## src/rtl/mult_div_unit.sv

```systemverilog
// Iterative 32-bit multiply/divide unit with HI/LO result registers.
// Define MULT_DIV_UNIT_DIV_EN to build the restoring divider (ops DIV/DIVU).
module mult_div_unit (
    input  logic        clock,
    input  logic        reset,
    input  logic        start,
    input  logic [1:0]  op,
    input  logic [31:0] a,
    input  logic [31:0] b,
    input  logic        hi_we,
    input  logic        lo_we,
    input  logic [31:0] wdata,
    output logic        busy,
    output logic        done,
    output logic [31:0] hi,
    output logic [31:0] lo
);

`ifdef MULT_DIV_UNIT_DIV_EN
    localparam bit DIV_EN = 1'b1;
`else
    localparam bit DIV_EN = 1'b0;
`endif

    typedef enum logic [1:0] {IDLE = 2'd0, RUN = 2'd1, FIN = 2'd2} state_t;

    state_t      state, next_state;
    logic [4:0]  count;
    logic        a_neg, b_neg;
    logic [31:0] b_r, acc, shreg;
    logic        launch, last_step;
    logic [31:0] a_mag_in, b_mag;
    logic [31:0] step_acc, step_shreg, res_hi, res_lo;
    logic [32:0] mul_sum;
    logic [63:0] prod, prod_res;

`ifdef MULT_DIV_UNIT_DIV_EN
    logic        div_op;
    logic [31:0] a_r;
    logic [32:0] rem_shift;
    logic        rem_ge;
    logic [31:0] rem_sub;
`endif

    assign busy      = (state == RUN);
    assign done      = (state == FIN);
    assign launch    = start && (state != RUN);
    assign last_step = (state == RUN) && (count == 5'd0);
    assign a_mag_in  = (!op[0] && a[31]) ? -a : a;
    assign b_mag     = b_neg ? -b_r : b_r;

    // Without the divider, divide requests complete immediately and leave HI/LO alone.
    always_comb begin
        next_state = state;
        unique case (state)
            IDLE, FIN: begin
                if (start)
                    next_state = (op[1] && !DIV_EN) ? FIN : RUN;
                else
                    next_state = IDLE;
            end
            RUN:     if (count == 5'd0) next_state = FIN;
            default: next_state = IDLE;
        endcase
    end

    // One iteration step on magnitudes; signs are applied only to the final result.
    always_comb begin
        mul_sum    = {1'b0, acc} + (shreg[0] ? {1'b0, b_mag} : 33'd0);
        step_acc   = mul_sum[32:1];
        step_shreg = {mul_sum[0], shreg[31:1]};
        prod       = {step_acc, step_shreg};
        prod_res   = (a_neg ^ b_neg) ? -prod : prod;
        res_hi     = prod_res[63:32];
        res_lo     = prod_res[31:0];
`ifdef MULT_DIV_UNIT_DIV_EN
        rem_shift  = {acc, shreg[31]};
        rem_ge     = (rem_shift >= {1'b0, b_mag});
        rem_sub    = rem_shift[31:0] - b_mag;
        if (div_op) begin
            step_acc   = rem_ge ? rem_sub : rem_shift[31:0];
            step_shreg = {shreg[30:0], rem_ge};
            if (b_r == 32'd0) begin
                res_hi = a_r;
                res_lo = 32'hFFFF_FFFF;
            end else begin
                res_hi = a_neg ? -step_acc : step_acc;
                res_lo = (a_neg ^ b_neg) ? -step_shreg : step_shreg;
            end
        end
`endif
    end

    always_ff @(posedge clock or posedge reset) begin
        if (reset)
            state <= IDLE;
        else
            state <= next_state;
    end

    always_ff @(posedge clock or posedge reset) begin
        if (reset) begin
            count <= 5'd0;
            a_neg <= 1'b0;
            b_neg <= 1'b0;
            b_r   <= 32'd0;
            acc   <= 32'd0;
            shreg <= 32'd0;
`ifdef MULT_DIV_UNIT_DIV_EN
            div_op <= 1'b0;
            a_r    <= 32'd0;
`endif
        end else if (launch) begin
            count <= 5'd31;
            a_neg <= !op[0] && a[31];
            b_neg <= !op[0] && b[31];
            b_r   <= b;
            acc   <= 32'd0;
            shreg <= a_mag_in;
`ifdef MULT_DIV_UNIT_DIV_EN
            div_op <= op[1];
            a_r    <= a;
`endif
        end else if (state == RUN) begin
            count <= count - 5'd1;
            acc   <= step_acc;
            shreg <= step_shreg;
        end
    end

    // Moves are locked out only while iterating, so a move alongside start still lands.
    always_ff @(posedge clock or posedge reset) begin
        if (reset) begin
            hi <= 32'd0;
            lo <= 32'd0;
        end else if (last_step) begin
            hi <= res_hi;
            lo <= res_lo;
        end else if (state != RUN) begin
            if (hi_we) hi <= wdata;
            if (lo_we) lo <= wdata;
        end
    end

endmodule

```

## config.mk

```make
export PLATFORM = asap7
export DESIGN_NAME = mult_div_unit
export DESIGN_NICKNAME = d
export VERILOG_FILES = /design/src/rtl/mult_div_unit.sv
export SDC_FILE = /design/constraint.sdc
export NUM_CORES = 1
export LEC_CHECK = 0
export BUFFER_PORTS_ARGS = -buffer_cell BUFx3_ASAP7_75t_R
export CORE_MARGIN = 2
export CORE_UTILIZATION = 61
export CORNER = TC
export DETAILED_ROUTE_END_ITERATION = 8
export GPL_ROUTABILITY_DRIVEN = 0
export HOLD_SLACK_MARGIN = 3.0
export PLACE_DENSITY = 0.84
export RECOVER_POWER = 50
export SYNTH_ARGS = -nofsm -noshare
export SYNTH_HDL_FRONTEND = slang
export SYNTH_SLANG_ARGS = --single-unit
```

## constraint.sdc

```tcl
# times in ps, capacitances in fF
create_clock -name clock -period 1025 [get_ports clock]
set_clock_uncertainty 15 [all_clocks]
set_input_delay 102.5 -clock clock [delete_from_list [all_inputs] [get_ports clock]]
set_output_delay 102.5 -clock clock [all_outputs]
set_load 5 [all_outputs]
```

### Word level (Yosys, flattened, before mapping)

Index checks and enable logic that the tools add are counted.

| word-level totals | value |
|---|---|
| bits of input ports | 103 |
| word-level logic and storage cells | 53 |
| output and inout port bits | 66 |
| register bits after elaboration | 169 |

| operators by class | value |
|---|---|
| muxes and demuxes | 20 |
| bitwise operators | 1 |
| $add $sub $neg | 5 |
| reduce and logical (&&, ||, !) cells | 14 |
| equality and inequality tests | 4 |

Operators by type and width:

| cell | count |
|---|---|
| 32-bit 2-to-1 mux | 13 |
| 64-bit 2-to-1 mux | 1 |
| 32-bit negation | 2 |
| 64-bit negation | 1 |
| 32-bit by 32-bit adder with 33-bit output | 1 |
| 5-bit 2-to-1 mux | 2 |
| 2-bit nonzero test | 4 |
| 2-bit 2-to-1 mux | 3 |
| 5-bit logical NOT | 1 |
| 5-bit by 1-bit subtractor with 5-bit output (second input constant) | 1 |
| 1-bit logical AND | 4 |
| 2-bit by 1-bit != test with 1-bit output (second input constant) | 2 |
| 2-bit one-hot mux with 2 select lines | 1 |
| 2-bit AND reduction | 2 |
| 2-bit by 1-bit == test with 1-bit output (second input constant) | 1 |
| 2-bit == test (second input constant) | 1 |
| 2-bit logical NOT | 1 |
| 2-bit OR reduction | 1 |
| 1-bit logical NOT | 1 |
| 1-bit XOR | 1 |

### Longest topological paths before layout

Gate-level depths: netlist of the first run.

| logic depth | value |
|---|---|
| word-level depth | 7 |
| gate-level depth with buffers | 22 |
| mapped depth without buffers | 18 |

### Worst setup path before layout of the first run

No wires, ideal clock.

| path | value |
|---|---|
| path kind | reg2reg |
| start | register shreg[0] |
| end | register hi[29] |
| slack | 230.8 ps |
| data required time | 991.2 ps |
| buffers on the path | 5 |
| period minus slack after synthesis | 794.2 ps |
| setup time | 18.8 ps |
| data arrival time | 760.4 ps |
| cell stages (with the launch flop) | 23 |
| cell sequence | DFFASRHQNx1 BUFx2 BUFx2 BUFx2 BUFx2 BUFx2 OR3x1 INVx1 FAx1 OR2x2 OA31x2 AO211x2 AND4x1 OA21x2 XNOR2x2 OR3x1 INVx1 AND5x2 AND5x2 AND5x2 AO31x2 XOR2x1 OA21x2 |

| between the ends | value |
|---|---|
| word-level cells in the longest chain between the ends | 5 |

RTL lines:

| item | RTL line | RTL |
|---|---|---|
| start, declared | 30 | `logic [31:0] b_r, acc, shreg;` |
| start signal, assigned | 119 | `shreg <= a_mag_in;` |
| start signal, assigned | 127 | `shreg <= step_shreg;` |
| 32-bit 2-to-1 mux (*) | 69 | `mul_sum = {1'b0, acc} + (shreg[0] ? {1'b0, b_mag} : 33'd0);` |
| 32-bit by 32-bit adder with 33-bit output (*) | 69 |  |
| 64-bit negation | 73 | `prod_res = (a_neg ^ b_neg) ? -prod : prod;` |
| 64-bit 2-to-1 mux (*) | 73 |  |
| 32-bit 2-to-1 mux (*) | 136 | `end else if (last_step) begin` |
| end signal, assigned | 137 | `hi <= res_hi;` |
| end signal, assigned | 140 | `if (hi_we) hi <= wdata;` |
| end, declared | 15 | `output logic [31:0] hi,` |

Every way passes the cells marked *; elsewhere a longest branch is shown, timed or not.
A chain may end at the register's enable or synchronous reset.

### Worst setup path after layout of the first run

| path | value |
|---|---|
| start | register shreg[0] |
| end | register hi[28] |

The elaborated chain is that of the path after synthesis.

==> metrics.md, run 1 <==
| Metric | Value |
|---|---|
| Asr flop ratio synth | 100% |
| Avg WL per Cell | 2.62 µm |
| Post-route cell area | 242 µm² |
| RSZ-0062 raised after global routing | no |
| Clk pwr share | 8.0% |
| Peak fanout along the critical path | 73 |
| Tcrit/Tclk final | 74.9% |
| VDD IR-drop max | 3290 µV |
| Layout Nets | 2018 |
| Setup TNS | 0 ps |
| Mapped Area | 218 µm² |
| Cts hold-fix bufs | 0 |
| Hold Violations, Final | 0 |
| Register area | 64.1 µm² |
| Startpoint types | flip-flop |
| Max Clk Rate | 1.30 GHz |
| Placed cell area | 237 µm² |
| Diode count | 0 |
| CTS tree | done |
| Required time worst endpoint | 1078 ps |
| Core Box Area | 351 µm² |
| Number of fill cells | 1876 |
| Wire length on M3 | 2710 µm |
| M4 wire len | 753 µm |
| Final setup vio count | 0 |
| Non-Filler Instances | 2064 |
| Largest net degree at the start of global routing | 96 |
| Logic pwr share | 70.1% |
| Via Count | 17300 |
| Uppermost layer routed | M6 |
| Predominant post-synthesis flop cell | DFFASRHQNx1 |
| Area of the multi-input gates | 139 µm² |
| Synth cell types | 45 |
| Failing checks | max-capacitance violations, max-slew violations |
| Crit end category | flip-flop |
| Grt ovf | 0 |
| Pleak | 170 nW |
| Tightest Hold Check Type | input port to flip-flop |
| Die height | 22.9 µm |
| Design Power | 2.10 mW |
| Initial DRC count | 470 |
| First-pass DRT Iterations | 4 |
| Pint | 1.12 mW |
| H-tree depth | 4 |
| Post-synthesis cell count | 1657 |
| Avg Inst Size Synth | 0.132 µm² |
| Sequential Power Share | 21.9% |
| CTS Buf Count | 17 |
| Register clock-pin slew on the reported worst setup and hold paths | 19 ps |
| HPWL Detailed | 4260 µm |
| Final worst path period need | 768 ps |
| CTS Buffer Depth | 2 |
| Root Buffer | BUFx4 |
| Cts repair resizes | 0 |
| Measured slew at the worst slew-check pin | 718 ps |
| WS Path Type | flip-flop to flip-flop |
| Slew Limit Fails | 172 |
| Final WL | 5420 µm |
| CP arrival | 821 ps |
| Share of the yosys chip area belonging to registers | 29.4% |
| # IOs | 169 |
| YS warnings | 1 |
| Slew headroom | -124% |
| Total global-route track usage | 12.1% |
| DRC | 0 |
| Switching share of power | 46.7% |
| # placed instances | 2033 |
| Wl on M2 | 1780 µm |
| Status | finished, violations left |
| Net Switching | 0.981 mW |
| Initial Util | 62.2% |
| Postcts setup bufs | 0 |
| Die X | 22.9 µm |
| Clock sink count | 169 |
| Die area | 525 µm² |
| Rows | 69 |
| Fin Hold WS | 18.4 ps |
| PortBufs | 168 |
| Vias per cell | 8.36 |
| Maxcap violations | 1 |
| Global-route wire length before repair | 8270 µm |
| P&R area growth vs syn | 11.0% |
| Vias in the first global route | 15100 |
| Synth Register Bits | 169 |
| Share of post-route cells with drive strength above 1 | 35.5% |
| Antenna viol nets, final | 0 |
| Power Density | 8670 nW/µm² |
| Clock Latency Late Sink | 89 ps |
[layout make-up]
class | instances | area share, %
clock buffers | 21 | 1.65
clock inverters | 10 | 0.686
inverters | 153 | 2.76
multi-input cells | 1225 | 57.5
flip-flops and latches | 169 | 26.5
well taps | 138 | 1.66
tie cells | 169 | 3.05
repair buffers | 179 | 6.28
[power groups by stage]
stage | logic [mW] | clock network (mW) | registers [mW]
3_3_place_gp | 1.45 | 0 | 0.459
5_1_grt | 1.52 | 0.173 | 0.466
4_1_cts | 1.47 | 0.168 | 0.457
3_5_place_dp | 1.47 | 0 | 0.461
6_report | 1.47 | 0.167 | 0.460
2_1_floorplan | 1.30 | 0 | 0.418
[synth_stat cells (47+ instances only)]
cell type | n | area (µm²)
AND2x2 | 59 | 5.16
AND3x1 | 69 | 6.04
AND4x1 | 55 | 5.61
AO21x1 | 118 | 10.3
AOI21x1 | 64 | 7.46
BUFx2 | 99 | 7.22
DFFASRHQNx1 | 169 | 64.1
INVx1 | 153 | 6.69
NAND2x1 | 101 | 8.84
NOR2x1 | 47 | 4.11
OA211x2 | 66 | 7.70
OA21x2 | 99 | 10.1
OR2x2 | 48 | 4.20
OR3x1 | 88 | 7.70
XNOR2x2 | 105 | 16.8
[path summary, 6_finish.rpt]
check                                           from                     to  slack, ps  cells past startpoint
max in group asynchronous                      reset  shreg[10]$_DFFE_PP0P_        456                      3
worst min-delay path                           b[16]    b_r[16]$_DFFE_PP0P_         18                      2
min in group asynchronous                      reset    b_r[27]$_DFFE_PP0P_        158                      2
worst max-delay path            shreg[0]$_DFFE_PP0P_     hi[28]$_DFFE_PP0P_        257                     16
worst max register to register  shreg[0]$_DFFE_PP0P_     hi[28]$_DFFE_PP0P_        257                     16
worst min register to register    hi[12]$_DFFE_PP0P_     hi[12]$_DFFE_PP0P_         43                      1
[sequential cells by signal (all words and copies together), names as in the netlist]
signal,cells
acc,32
b_r,32
hi,32
lo,32
shreg,32
count,5
state,2
a_neg,1
b_neg,1
[layout by cell type, fill, tap and decap left out, types with 16 or more instances in the layout]
cell type    synthesis  layout
BUFx2               99      35
OAI21x1             45      45
INVx1              153     153
BUFx3                6     144
BUFx10               0      17
OA211x2             66      66
MAJx2               16      16
OR3x1               88      88
NOR2x1              47      47
OA21x2              99      99
OR2x2               48      48
NAND2x1            101     101
AOI21x1             64      64
XOR2x2              29      29
OR4x1               44      44
AND3x1              69      69
XNOR2x2            105     105
NAND3x1             22      22
TIEHIx1              1     169
AND2x2              59      59
AO21x1             118     117
DFFASRHQNx1        169     169
AND4x1              55      55
AND5x1              19      19
[metal layers]
| metal | vias to the layer above | global-route usage [%] |
|---|---|---|
| M7 | - | 0 |
| M6 | 0 | 0 |
| M5 | 2 | 2.91 |
| M4 | 167 | 3.25 |
| M3 | 1475 | 24.9 |
| M2 | 9348 | 27.5 |
| M1 | 6266 | - |
[cells by family after synthesis]
logic type	after synthesis	synth area share [%]
AND/OR/NAND/NOR	575	25.6
AO/OA/AOI/OAI	493	26.7
buffers and inverters	262	6.87
flip-flops	169	29.4
XOR/XNOR	140	10.3
adder cells (fa/ha/maj)	17	1.06
other	1	0.0200
[stage by stage]
step / setup WS [ps] / util, %
2_1_floorplan: 231 / -
3_3_place_gp: 271 / 67.5
3_5_place_dp: 263 / 67.5
4_1_cts: 258 / 69.2
5_1_grt: 238 / 69.0
6_report: 257 / 69.0
[critical path: stages, from the launching register on]
cell         delay [ps]
DFFASRHQNx1         100
BUFx3                90
NOR2x1               46
AND2x2               39
AO221x1              35
OR4x1                44
AND2x2               35
NAND3x1              31
NOR3x1               26
OA31x2               32
OR4x1                51
AND2x2               32
OA21x2               20
NAND3x1              30
OA21x2               33
XNOR2x1              22
OA222x2              34
Note: power is estimated with default switching activity, not from simulation.
==> inputs of run 2 (changes only) <==
clock period = 780 ps   (was 1025 ps; I/O delays follow)
==> run 2 against run 1 <==
Compared with the run above:
- the flow still finishes with violations (max-capacitance violations, max-slew violations)
- die area unchanged
- first-iteration DRC count rose by 5.3%
- critical path depth is 2 higher
- sequential power is 30% higher
- count of clock-buffer cells in the layout is 1 lower
- clock power up 33%
- cell count grew 1.6%
- highest routed layer unchanged
==> metrics.md, run 2 (synthesized netlist as in run 1, its figures left out) <==
| Metric | Value |
|---|---|
| Status | finished, violations left (unchanged) |
| Failing checks | max-capacitance violations, max-slew violations (unchanged) |
| Share of post-route cells with drive strength above 1 | 36.5% (was 35.5%) |
| Clk pwr share | 8.0% (about the same) |
| Die height | 22.9 µm (unchanged) |
| Vias per cell | 8.35 (was 8.36) |
| CP top delay family | simple AND/OR/NAND/NOR gates (unchanged) |
| CP max-delay cell | DFFASRHQNx1 (unchanged) |
| HPWL Detailed | 4230 µm (was 4260 µm) |
| Core Box Area | 351 µm² (unchanged) |
| Clock Latency Late Sink | 90 ps (was 89 ps) |
| Hold Path Origin | wdata[21] (was b[16]) |
| Register area | 64.1 µm² (unchanged) |
| Slew headroom | -87.9% (was -124%) |
| Area of the multi-input gates | 139 µm² (unchanged) |
| Wire length on M3 | 2710 µm (about the same) |
| Total global-route track usage | 11.9% (was 12.1%) |
| Cells along the critical path | INVx1 > XNOR2x2 > AND2x2 > FAx1 > OR2x2 > OA31x2 > AO211x2 > AND4x1 > OA21x2 > XNOR2x2 > OR3x1 > INVx1 > AND5x2 > AND5x2 > AND5x2 > AO31x2 > XOR2x1 > OA21x2 (was BUFx3 > NOR2x1 > AND2x2 > AO221x1 > OR4x1 > AND2x2 > NAND3x1 > NOR3x1 > OA31x2 > OR4x1 > AND2x2 > OA21x2 > NAND3x1 > OA21x2 > XNOR2x1 > OA222x2) |
| Cts hold-fix bufs | 22 (was 0) |
| Max Clk Rate | 1.36 GHz (was 1.30 GHz) |
| Design Power | 2.77 mW (was 2.10 mW) |
| Fin Hold WS | 9.60 ps (was 18.4 ps) |
| M4 wire len | 726 µm (was 753 µm) |
| Diode count | 0 (unchanged) |
| Peak fanout along the critical path | 8 (was 73) |
| Pint | 1.48 mW (was 1.12 mW) |
| P&R area growth vs syn | 12.1% (was 11.0%) |
| Worst hold path depth | 3 (was 2) |
| Bufs and invs on worst path | 2 (was 1) |
| CP arrival | 790 ps (was 821 ps) |
| Layout Nets | 2049 (was 2018) |
| Switching share of power | 46.7% (about the same) |
| Measured slew at the worst slew-check pin | 601 ps (was 718 ps) |
| Register clock-pin slew on the reported worst setup and hold paths | 20 ps (was 19 ps) |
| Maxcap violations | 2 (was 1) |
| Register-to-Register Path Depth | 18 (was 16) |
| DRC | 0 (unchanged) |
| Via Count | 17500 (was 17300) |
| End of the worst register-to-register path | hi[29]$_DFFE_PP0P_ (was hi[28]$_DFFE_PP0P_) |
| Avg WL per Cell | 2.58 µm (was 2.62 µm) |
| Antenna viol nets, final | 0 (unchanged) |
| Crit-path max cell delay | 87 ps (was 100 ps) |
| Slew Limit Fails | 172 (unchanged) |
| Die X | 22.9 µm (unchanged) |
| Tightest Hold Check Type | input port to flip-flop (unchanged) |
| Number of fill cells | 1859 (was 1876) |
| Grt ovf | 0 (unchanged) |
| Wl on M2 | 1800 µm (was 1780 µm) |
| R2R setup slack | 43 ps (was 257 ps) |
| Global-route wire length before repair | 8210 µm (was 8270 µm) |
| VDD IR-drop max | 4060 µV (was 3290 µV) |
| Setup TNS | 0 ps (unchanged) |
| Postcts setup bufs | 0 (unchanged) |
| Final setup vio count | 0 (unchanged) |
| Vias in the first global route | 15100 (about the same) |
| Die area | 525 µm² (unchanged) |
| Final WL | 5400 µm (was 5420 µm) |
| Cell repeated most along the worst path | AND5x2 (was AND2x2) |
| Root Buffer | BUFx4 (unchanged) |
| CTS Buf Count | 17 (unchanged) |
| Worst R2R Start | b_r[1]$_DFFE_PP0P_ (was shreg[0]$_DFFE_PP0P_) |
| CTS Buffer Depth | 2 (unchanged) |
| # IOs | 169 (unchanged) |
| Most frequent cells in the layout | 169 x DFFASRHQNx1, 169 x TIEHIx1, 153 x INVx1 (unchanged) |
| Power Density | 11300 nW/µm² (was 8670 nW/µm²) |
| Clock sink count | 169 (unchanged) |
| H-tree depth | 4 (unchanged) |
| Crit end category | flip-flop (unchanged) |
| Initial Util | 62.2% (unchanged) |
| Startpoint types | flip-flop (unchanged) |
| Sequential Power Share | 21.6% (was 21.9%) |
| Final worst path period need | 737 ps (was 768 ps) |
| Cts repair resizes | 0 (unchanged) |
| Required time worst endpoint | 834 ps (was 1078 ps) |
| Rows | 69 (unchanged) |
| Pleak | 173 nW (was 170 nW) |
| Largest net degree at the start of global routing | 117 (was 96) |
| Tcrit/Tclk final | 94.5% (was 74.9%) |
| Hold Violations, Final | 0 (unchanged) |
| WS Path Type | flip-flop to flip-flop (unchanged) |
| Net Switching | 1.29 mW (was 0.981 mW) |
| First-pass DRT Iterations | 4 (unchanged) |
| RSZ-0062 raised after global routing | no (unchanged) |
| PortBufs | 168 (unchanged) |
| Worst Hold End | hi[21]$_DFFE_PP0P_ (was b_r[16]$_DFFE_PP0P_) |
| Initial DRC count | 495 (was 470) |
| CTS tree | done (unchanged) |
| Logic pwr share | 70.4% (was 70.1%) |
run 2: worst max-delay path by stage:
stage / from / slack [ps] / depth (start not counted) / endpoint
floorplan: shreg[0]$_DFFE_PP0P_ / 0.7 / 22 / hi[29]$_DFFE_PP0P_
global placement: b_r[1]$_DFFE_PP0P_ / 67 / 18 / hi[29]$_DFFE_PP0P_
detailed placement: b_r[1]$_DFFE_PP0P_ / 55 / 18 / hi[29]$_DFFE_PP0P_
CTS: b_r[1]$_DFFE_PP0P_ / 48 / 18 / hi[29]$_DFFE_PP0P_
global route: b_r[1]$_DFFE_PP0P_ / 29 / 18 / hi[29]$_DFFE_PP0P_
finish: b_r[1]$_DFFE_PP0P_ / 43 / 18 / hi[29]$_DFFE_PP0P_
run 2: through the flow:
stage | setup slack [ps] | instances | utilization, % | cell area [µm²]
detailed placement | 55.5 | 2041 | 67.8 | 238
floorplan | 0.663 | 1825 | - | 226
global route | 28.8 | 2096 | 69.7 | 245
CTS | 47.5 | 2095 | 69.8 | 245
finish | 43.2 | 2096 | 69.7 | 245
global placement | 66.6 | 2041 | 67.8 | 238
run 2: layout make-up:
cell class / instances / share of cell area (%)
clock inverters: 12 / 0.703
clock buffers: 20 / 1.56
well taps: 138 / 1.64
repair buffers: 210 / 7.27
tie cells: 169 / 3.02
flip-flops and latches: 169 / 26.2
multi-input cells: 1225 / 56.9
inverters: 153 / 2.74
run 2: power by group through the flow:
stage | Sequential [mW] | Combinational, mW | Clock (mW)
6_report | 0.597 | 1.95 | 0.222
5_1_grt | 0.605 | 2.01 | 0.231
4_1_cts | 0.593 | 1.95 | 0.223
3_5_place_dp | 0.600 | 1.94 | 0
3_3_place_gp | 0.596 | 1.92 | 0
2_1_floorplan | 0.550 | 1.70 | 0
run 2: per-layer routing:
layer  track usage, %  part of all wire [%]  vias up
M1                  -                     -     6327
M2               27.5                    33     9520
M3               24.4                    50     1498
M4               3.23                    13      149
M5               2.85                   3.1        2
M6                  0                 0.019        0
M7                  0                     0        -
run 2: worst register-to-register path, stage delays in order, from the launching register on:
cell,delay [ps]
DFFASRHQNx1,87
INVx1,31
XNOR2x2,41
AND2x2,22
FAx1,34
OR2x2,30
OA31x2,32
AO211x2,30
AND4x1,40
OA21x2,28
XNOR2x2,42
OR3x1,36
INVx1,20
AND5x2,57
AND5x2,53
AND5x2,48
AO31x2,27
XOR2x1,22
OA21x2,22
==> inputs of run 3 (changes only) <==
clock period = 750 ps   (was 780 ps; I/O delays follow)
==> run 3 against run 2 <==
Compared with the run above:
- the run still ends with max-capacitance violations, max-slew violations unresolved
- utilization is 0.55 points higher
- via count about the same
- critical path depth unchanged
- die area unchanged
- worst hold slack lost 2.5 ps
- sequential share of layout area down 0.20 points
- highest routed layer is now M5
==> metrics.md, run 3 (synthesized netlist as in run 1, its figures left out) <==
| Metric | Value |
|---|---|
| Worst setup margin | 22.4 ps (was 43.2 ps) |
| Initial DRC count | 476 (was 495) |
| # IOs | 169 (unchanged) |
| Die area | 525 µm² (unchanged) |
| Pint | 1.54 mW (was 1.48 mW) |
| Switching share of power | 46.6% (was 46.7%) |
| Postcts setup bufs | 0 (unchanged) |
| WS Path Type | flip-flop to flip-flop (unchanged) |
| Final setup vio count | 0 (unchanged) |
| GR peak layer | M2 (unchanged) |
| HPWL Detailed | 4230 µm (about the same) |
| CTS Buf Count | 17 (unchanged) |
| Avg WL per Cell | 2.56 µm (was 2.58 µm) |
| Share of post-route cells with drive strength above 1 | 37.2% (was 36.5%) |
| Peak fanout along the critical path | 8 (unchanged) |
| Worst R2R Start | b_r[1]$_DFFE_PP0P_ (unchanged) |
| Placed cell area | 239 µm² (was 238 µm²) |
| Power Density | 11700 nW/µm² (was 11300 nW/µm²) |
| Global-route wire length before repair | 8270 µm (was 8210 µm) |
| Clock sink count | 169 (unchanged) |
| Rows | 69 (unchanged) |
| Max Clk Rate | 1.37 GHz (was 1.36 GHz) |
| DP Worst Slack | 31.3 ps (was 55.5 ps) |
| Layout Nets | 2072 (was 2049) |
| H-tree depth | 4 (unchanged) |
| CTS tree | done (unchanged) |
| Grt ovf | 0 (unchanged) |
| Tightest Hold Check Type | input port to flip-flop (unchanged) |
| Crit end category | flip-flop (unchanged) |
| Post-route cell area | 247 µm² (was 245 µm²) |
| Status | finished, violations left (unchanged) |
| Register-to-Register Path Depth | 18 (unchanged) |
| M3 Use GR | 24.6% (was 24.4%) |
| Startpoint types | flip-flop (unchanged) |
| Tcrit/Tclk final | 97.0% (was 94.5%) |
| Register clock-pin slew on the reported worst setup and hold paths | 18 ps (was 20 ps) |
| Total global-route track usage | 12.1% (was 11.9%) |
| Measured slew at the worst slew-check pin | 501 ps (was 601 ps) |
| End of the worst register-to-register path | hi[29]$_DFFE_PP0P_ (unchanged) |
| Sequential Power Share | 21.2% (was 21.6%) |
| Critical Path Source | b_r[1]$_DFFE_PP0P_ (unchanged) |
| First-pass DRT Iterations | 4 (unchanged) |
| RSZ-0062 raised after global routing | no (unchanged) |
| Clk pwr share | 8.0% (about the same) |
| Final WL | 5430 µm (was 5400 µm) |
| Via Count | 17500 (about the same) |
| Core Box Area | 351 µm² (unchanged) |
| Die X | 22.9 µm (unchanged) |
| Number of fill cells | 1901 (was 1859) |
| M4 Usage GRT | 3.56% (was 3.23%) |
| Final worst path period need | 728 ps (was 737 ps) |
| CP arrival | 781 ps (was 790 ps) |
| Slew headroom | -56.7% (was -87.9%) |
| Design Power | 2.89 mW (was 2.77 mW) |
| P&R area growth vs syn | 13.0% (was 12.1%) |
| Slew Limit Fails | 56 (was 172) |
| Logic pwr share | 70.7% (was 70.4%) |
| Largest net degree at the start of global routing | 84 (was 117) |
| Net Switching | 1.35 mW (was 1.29 mW) |
| Diode count | 0 (unchanged) |
| PortBufs | 168 (unchanged) |
| Pleak | 176 nW (was 173 nW) |
| Antenna viol nets, final | 0 (unchanged) |
| CP Capture Point | hi[29]$_DFFE_PP0P_ (unchanged) |
| Clock Latency Late Sink | 91 ps (was 90 ps) |
| Most frequent cells in the layout | 169 x DFFASRHQNx1, 169 x TIEHIx1, 156 x BUFx3 (was 169 x DFFASRHQNx1, 169 x TIEHIx1, 153 x INVx1) |
| Root Buffer | BUFx4 (unchanged) |
| Failing checks | max-capacitance violations, max-slew violations (unchanged) |
| Hold Violations, Final | 0 (unchanged) |
| Vias per cell | 8.27 (was 8.35) |
| Vias in the first global route | 15100 (about the same) |
| VDD IR-drop max | 4210 µV (was 4060 µV) |
| Setup TNS | 0 ps (unchanged) |
| Initial Util | 62.2% (unchanged) |
| CTS Buffer Depth | 2 (unchanged) |
| DRC | 0 (unchanged) |
| Die height | 22.9 µm (unchanged) |
| Grt M2 use | 27.7% (was 27.5%) |
| Maxcap violations | 1 (was 2) |
| Required time worst endpoint | 804 ps (was 834 ps) |
| R2R setup slack | 22 ps (was 43 ps) |
## run 3: cell count changes in the layout (fill, tap and decap cells not counted)
cell          previous run  this run
INVx8                    2         1
CKINVDCx8                0         1
BUFx10                  17        18
BUFx2                   58        74
CKINVDCx6p67             1         0
INVx4                    3         0
BUFx3                  149       156
INVx6                    1         3
CKINVDCx5p33             1         2
BUFx8                    1         0
## run 3: worst max-delay path, stage by stage, from the launching register on
cell	delay [ps]
DFFASRHQNx1	87
INVx1	30
XNOR2x2	40
AND2x2	21
FAx1	32
OR2x2	30
OA31x2	33
AO211x2	30
AND4x1	40
OA21x2	32
OA21x2	27
XNOR2x2	42
INVx1	18
AND5x2	56
AND5x2	52
AND5x2	47
AO31x2	25
XOR2x1	22
OA21x2	22
## run 3: final cells by class
| type | instances | area [µm²] | area share, % |
|---|---|---|---|
| clock buffer | 20 | 3.85 | 1.56 |
| tie | 169 | 7.39 | 3.00 |
| inverter | 153 | 6.69 | 2.71 |
| tap | 138 | 4.02 | 1.63 |
| sequential | 169 | 64.1 | 26.0 |
| timing repair buffer | 233 | 19.6 | 7.93 |
| multi-input combinational | 1225 | 139 | 56.4 |
| clock inverter | 11 | 1.84 | 0.745 |
## run 3: power groups by stage
stage	combinational, mW	sequential, mW	clock, mW
3_3_place_gp	2.01	0.614	0
5_1_grt	2.11	0.623	0.241
4_1_cts	2.04	0.611	0.232
3_5_place_dp	2.03	0.617	0
6_report	2.04	0.614	0.232
2_1_floorplan	1.78	0.572	0
## run 3: stage by stage
stage	utilization, %	hold WS, ps	instances
2_1_floorplan	-	41.0	1825
3_3_place_gp	68.0	42.7	2049
3_5_place_dp	68.0	42.9	2049
4_1_cts	70.1	3.15	2102
5_1_grt	70.2	3.31	2118
6_report	70.2	7.06	2118
## run 3: repair_timing
action | 4_1_cts | 5_1_grt
endpoints found under the hold margin | 76 | 16
hold buffers | 22 | 16
resized for setup | 0 | 0
## run 3: worst min path at each step
stage | from | to | slack (ps) | depth (start not counted)
5_1_grt | b[27] | b_r[27]$_DFFE_PP0P_ | 3 | 4
2_1_floorplan | hi[0]$_DFFE_PP0P_ | hi[0]$_DFFE_PP0P_ | 41 | 1
3_5_place_dp | lo[18]$_DFFE_PP0P_ | lo[18]$_DFFE_PP0P_ | 43 | 1
4_1_cts | wdata[20] | hi[20]$_DFFE_PP0P_ | 3 | 3
3_3_place_gp | lo[18]$_DFFE_PP0P_ | lo[18]$_DFFE_PP0P_ | 43 | 1
6_report | b[27] | b_r[27]$_DFFE_PP0P_ | 7 | 4
## run 3: routing by layer
metal  share of wire, %  wire, µm
M7                    0         0
M6                    0         0
M5                  3.3       179
M4                   14       763
M3                   50      2690
M2                   33      1790
